[src/rtl/shiftreg_seq_ctrl.sv]
// shiftreg_seq_ctrl: sequencer and two-way arbiter for an N-stage byte delay line.
// Two requesters share the line's single byte input. Arbitration is round-robin.
// The block mirrors per-stage valid/tag bits, presents the tail stage as a
// valid/ready stream, and drains partial bursts with a flush.
// Build option: define SRCTL_FIXED_PRIO_EN for fixed priority, where requester 0
// always wins and no last-grant state is kept.
module shiftreg_seq_ctrl #(
    parameter int N     = 20,
    parameter int OCC_W = $clog2(N + 1)
) (
    input  logic             clk,
    input  logic             rst_n,
    input  logic [1:0]       req_valid,
    input  logic [7:0]       req_data0,
    input  logic [7:0]       req_data1,
    output logic [1:0]       req_ready,
    input  logic             flush,
    output logic             sr_shift_en,
    output logic [7:0]       sr_data_in,
    input  logic [7:0]       sr_data_out,
    output logic             out_valid,
    output logic [7:0]       out_data,
    output logic             out_src,
    input  logic             out_ready,
    output logic [OCC_W-1:0] occupancy,
    output logic             busy
);

    typedef enum logic [1:0] {
        IDLE  = 2'd0,
        RUN   = 2'd1,
        FLUSH = 2'd2
    } state_t;

    state_t           state_q, state_d;
    logic [N-1:0]     vld_q, vld_d;
    logic [N-1:0]     tag_q, tag_d;
    logic [OCC_W-1:0] occ_q, occ_d;

    logic       stall;
    logic       grant_ok;
    logic       gnt_id;
    logic [1:0] ready;
    logic       accept;
    logic       xfer;
    logic       shift;

`ifndef SRCTL_FIXED_PRIO_EN
    logic last_grant_q, last_grant_d;
`endif

    // Arbitration. The grant is held off during reset, during a flush, and
    // while the tail is blocked by downstream.
    always_comb begin
        stall    = vld_q[N-1] & ~out_ready;
        grant_ok = rst_n & (state_q != FLUSH) & ~stall;
        gnt_id   = 1'b0;
        if (req_valid == 2'b10) begin
            gnt_id = 1'b1;
        end else if (req_valid == 2'b11) begin
`ifdef SRCTL_FIXED_PRIO_EN
            gnt_id = 1'b0;
`else
            gnt_id = ~last_grant_q;
`endif
        end
        ready = 2'b00;
        if (grant_ok) ready[gnt_id] = req_valid[gnt_id];
        accept = |(req_valid & ready);
    end

    // Shift decision. A consumed tail is always replaced. When nothing is
    // accepted, a bubble is injected. FLUSH keeps shifting until the line is empty.
    always_comb begin
        xfer  = vld_q[N-1] & out_ready;
        shift = ~stall & (accept | vld_q[N-1] | ((state_q == FLUSH) & (occ_q != '0)));
    end

    // Next-state values for the stage mirror, occupancy and arbitration history.
    always_comb begin
        vld_d = vld_q;
        tag_d = tag_q;
        if (shift) begin
            vld_d = {vld_q[N-2:0], accept};
            tag_d = {tag_q[N-2:0], accept & gnt_id};
        end
        occ_d = occ_q + OCC_W'(accept) - OCC_W'(xfer);
`ifndef SRCTL_FIXED_PRIO_EN
        last_grant_d = accept ? gnt_id : last_grant_q;
`endif
    end

    // FSM next state. A flush is honoured only if the line would still hold data.
    // An accept in the same cycle as a flush completes before the drain starts.
    always_comb begin
        state_d = state_q;
        unique case (state_q)
            IDLE: begin
                if (flush && occ_d != '0) state_d = FLUSH;
                else if (accept)          state_d = RUN;
            end
            RUN: begin
                if (flush && occ_d != '0)      state_d = FLUSH;
                else if (occ_d == '0 && !accept) state_d = IDLE;
            end
            FLUSH: begin
                if (occ_d == '0) state_d = IDLE;
            end
            default: state_d = IDLE;
        endcase
    end

    // State registers. The initial last grant is 1, so requester 0 wins first.
    always_ff @(posedge clk or negedge rst_n) begin
        if (!rst_n) begin
            state_q <= IDLE;
            vld_q   <= '0;
            tag_q   <= '0;
            occ_q   <= '0;
        end else begin
            state_q <= state_d;
            vld_q   <= vld_d;
            tag_q   <= tag_d;
            occ_q   <= occ_d;
        end
    end

`ifndef SRCTL_FIXED_PRIO_EN
    // Round-robin history register.
    always_ff @(posedge clk or negedge rst_n) begin
        if (!rst_n) last_grant_q <= 1'b1;
        else        last_grant_q <= last_grant_d;
    end
`endif

    // Output drive.
    always_comb begin
        req_ready   = ready;
        sr_shift_en = shift;
        sr_data_in  = accept ? (gnt_id ? req_data1 : req_data0) : 8'h00;
        out_valid   = vld_q[N-1];
        out_src     = tag_q[N-1];
        out_data    = sr_data_out;
        occupancy   = occ_q;
        busy        = (state_q != IDLE);
    end

endmodule

[config.mk]
export PLATFORM = ihp-sg13g2
export DESIGN_NAME = shiftreg_seq_ctrl
export DESIGN_NICKNAME = d
export VERILOG_FILES = /design/src/rtl/shiftreg_seq_ctrl.sv
export SDC_FILE = /design/constraint.sdc
export NUM_CORES = 1
export LEC_CHECK = 0
export ABC_CLOCK_PERIOD_IN_PS = 2000
export BUFFER_PORTS_ARGS = -buffer_cell sg13g2_buf_1
export CORE_UTILIZATION = 58
export CTS_CLUSTER_DIAMETER = 100
export DETAILED_ROUTE_END_ITERATION = 8
export PLACE_DENSITY = 0.87
export SETUP_SLACK_MARGIN = 0.4
export SLEW_MARGIN = 20
export SYNTH_ARGS = -nofsm -noshare
export SYNTH_HDL_FRONTEND = slang
export SYNTH_SLANG_ARGS = --single-unit
[constraint.sdc]
create_clock -name clk -period 2 [get_ports clk]
set_input_delay 0.3 -clock clk [delete_from_list [all_inputs] [get_ports clk]]
set_output_delay 0.3 -clock clk [all_outputs]
set_load 0.05 [all_outputs]
==> impl_metrics.ini <==
[floorplanning]
chipHeight_um = 120
rows = 22
tap_cells = 0
dieArea_um2 = 14300
core_um2 = 7030
fp.dieW_um = 120
pin_count = 57
start_util = 0.593

[hold_path]
min_path_type = primary input to register
hold_depth = 3

[worst_setup_path]
critPathKind = register to output port
r2r_slack_ns = 0.62
critPathMaxStageDelay_ns = 0.22
crit_chain = nand2b_2 -> nand4_1 -> buf_2 -> buf_1 -> a21oi_1 -> buf_2
critPathMaxFanout = 6
slowest_stage = dfrbpq_1
r2r_cells = 7
cp.required_ns = 1.70
cp.arrival_ns = 1.20
critPathMostFrequentCell = buf_2
endpoint_kind = output port
crit_path_start_kind = register

[drt]
drt_iter0_markers = 70
wl_metal3_um = 2910
routed-wl-metal4_um = 122
drc = 0
post_drt_wl_per_cell_um = 26.1
wl_metal2_um = 3310
vias = 1444
route.antenna.remaining_nets = 0
vias_per_cell = 5.94
wirelength_um = 6340
drtPass1Iterations = 4

[placed_design]
hpwl_um = 5080
dp_cells = 232
pre_cts_ws_ns = 0.286
io_buffers = 40
postPlaceCellArea_um2 = 4310
place_congestion = 0.610

[clocking]
clockBufferDepth = 2
clk_pin_slew_ns = 0.04
numCtsBuffers = 9
clock-sinks = 48
cts_tree = done
clock_latency_ns = 0.22
postCtsHoldBufs = 0
htree_num_levels = 3
root_buffer = buf_4

[outcome]
status = complete, no violations

[cells_and_area]
final_nets = 275
fillers = 344
multi_input_area_um2 = 1500
final_area_um2 = 4480
syn_to_final_growth_pct = 7.62
ff_latch_area_um2 = 2350
drive_gt1_frac = 0.107
stdcell_count = 243
antenna_cells = 0

[synthesis]
yosysTopAreaCell = dfrbpq_1
syn_avg_cell_area_um2 = 22.0
synthCells = 189
synth_area_um2 = 4170
synth_warnings = 1
synth_flop_cell = dfrbpq_1
ys_ff_latch = 48
synth_area_leaders = dfrbpq_1, mux2_1, buf_16
syn_nets = 219
synthDistinctLibCells = 24
yosysSeqAreaShare = 0.564
synth.top_cell.area_share = 0.564

[global_routing]
grt_pass1_wl_um = 9760
metal2_usage = 0.153
grt_use_metal4 = 0
grt_pass1_vias = 1617
antenna_found_initial = 0
gr-usage-metal3 = 0.106
grt_use_total = 0.0634
grt.busiest_layer = Metal2
grt_start_max_net_pins = 9
grt_overflow = 0

[power]
p_per_area_nw_per_um2 = 772
peakVddDrop_v = 0.00199
leakagePower_uw = 0.184

[timing]
timing.final.crit_share = 0.751
skew_ns = 0.00439
setup_slack_ns = 0.498
rsz0062_at_grt = true
totalNegativeSetupSlack_ns = 0
period_minus_slack_ns = 1.50
finalMaxSlewViolations = 0
worstMarginPinSlew_ns = 0.231
setup_violations = 0
drv_fanout = 0
fmax_ghz = 0.666
final_hold_viol_count = 0
maxSlewHeadroom = 0.908

[job]
max_cap_viol_count = 0
[layout by cell type (no fill, tap or decap)]
master	count
buf_1	48
dfrbpq_1	48
mux2_1	40
nand2_1	22
buf_2	11
a21oi_1	10
buf_4	10
inv_1	7
nor2_1	6
o21ai_1	6
nand4_1	5
or2_1	4
xnor2_1	4
nand2b_1	3
and2_1	3
nand3_1	3
and4_1	2
nor4_2	2
xor2_1	2
a22oi_1	2
nand2b_2	1
and3_1	1
nand2_2	1
or4_1	1
mux2_2	1
[repair_timing]
action	CTS	global route
gates resized for setup	5	8
setup endpoints to repair	5	28
pin swaps	0	1
setup buffers	0	2
[report_power, final]
part / switching (uW) / total [uW] / internal (uW)
clock network: 185 / 350 / 165
logic: 556 / 1130 / 574
registers: 156 / 1980 / 1820
[synth_stat cells (3+ instances only)]
cell type  instances
and2_1             3
nand2b_1           3
dfrbpq_1          48
xnor2_1            4
inv_1              7
or2_1              4
mux2_1            41
a21oi_1           10
nand4_1            5
nor2_1             6
nand3_1            3
buf_1             10
buf_16             4
nand2_1           22
o21ai_1            6
[stage by stage]
| step | util | hold WS (ns) | power (uW) |
|---|---|---|---|
| floorplan | - | 0.267 | 3120 |
| global placement | 0.613 | 0.286 | 3060 |
| detailed placement | 0.613 | 0.289 | 3110 |
| CTS | 0.633 | 0.281 | 3450 |
| global route | 0.638 | 0.285 | 3610 |
| finish | 0.638 | 0.288 | 3460 |
[cells by family (layout without fill, tap and decap cells)]
family | count (synthesis) | count (layout) | share of synthesized area
simple gates | 54 | 54 | 0.120
mux | 41 | 41 | 0.179
compound gates | 18 | 18 | 0.0401
xor+xnor | 6 | 6 | 0.0209
flops | 48 | 48 | 0.564
buf+inv | 22 | 76 | 0.0758
[cell type report]
| class | instances | share of cell area |
|---|---|---|
| Sequential cell | 48 | 0.524 |
| Multi-Input combinational cell | 119 | 0.335 |
| Timing Repair Buffer | 60 | 0.103 |
| Clock buffer | 9 | 0.0291 |
| Inverter | 7 | 0.00850 |
[worst max-delay path, delay by kind of cell (launching register included)]
kind / cells / cell delay (ns)
buf+inv: 3 / 0.41
simple gates: 2 / 0.26
flops: 1 / 0.22
compound gates: 1 / 0.09
[state kept, by name, indices dropped and copies added, names as in the netlist]
| name | count |
|---|---|
| occupancy | 5 |
| tag_q | 20 |
| last_grant_q | 1 |
| state_q | 2 |
| vld_q | 20 |
[layer usage]
layer	share of wire	vias to the layer above
Metal5	0	-
Metal4	0.019	0
Metal3	0.46	21
Metal2	0.52	631
Metal1	-	792
[path summary, 6_finish.rpt]
kind | from | endpoint
worst max-delay path | state_q[0] | sr_data_in[6]
worst min-delay path | req_valid[0] | last_grant_q
worst max register to register | state_q[0] | vld_q[2]
worst min register to register | last_grant_q | last_grant_q
max in group asynchronous | rst_n | vld_q[8]
min in group asynchronous | rst_n | occupancy[4]
(Power assumes the default switching activity.)
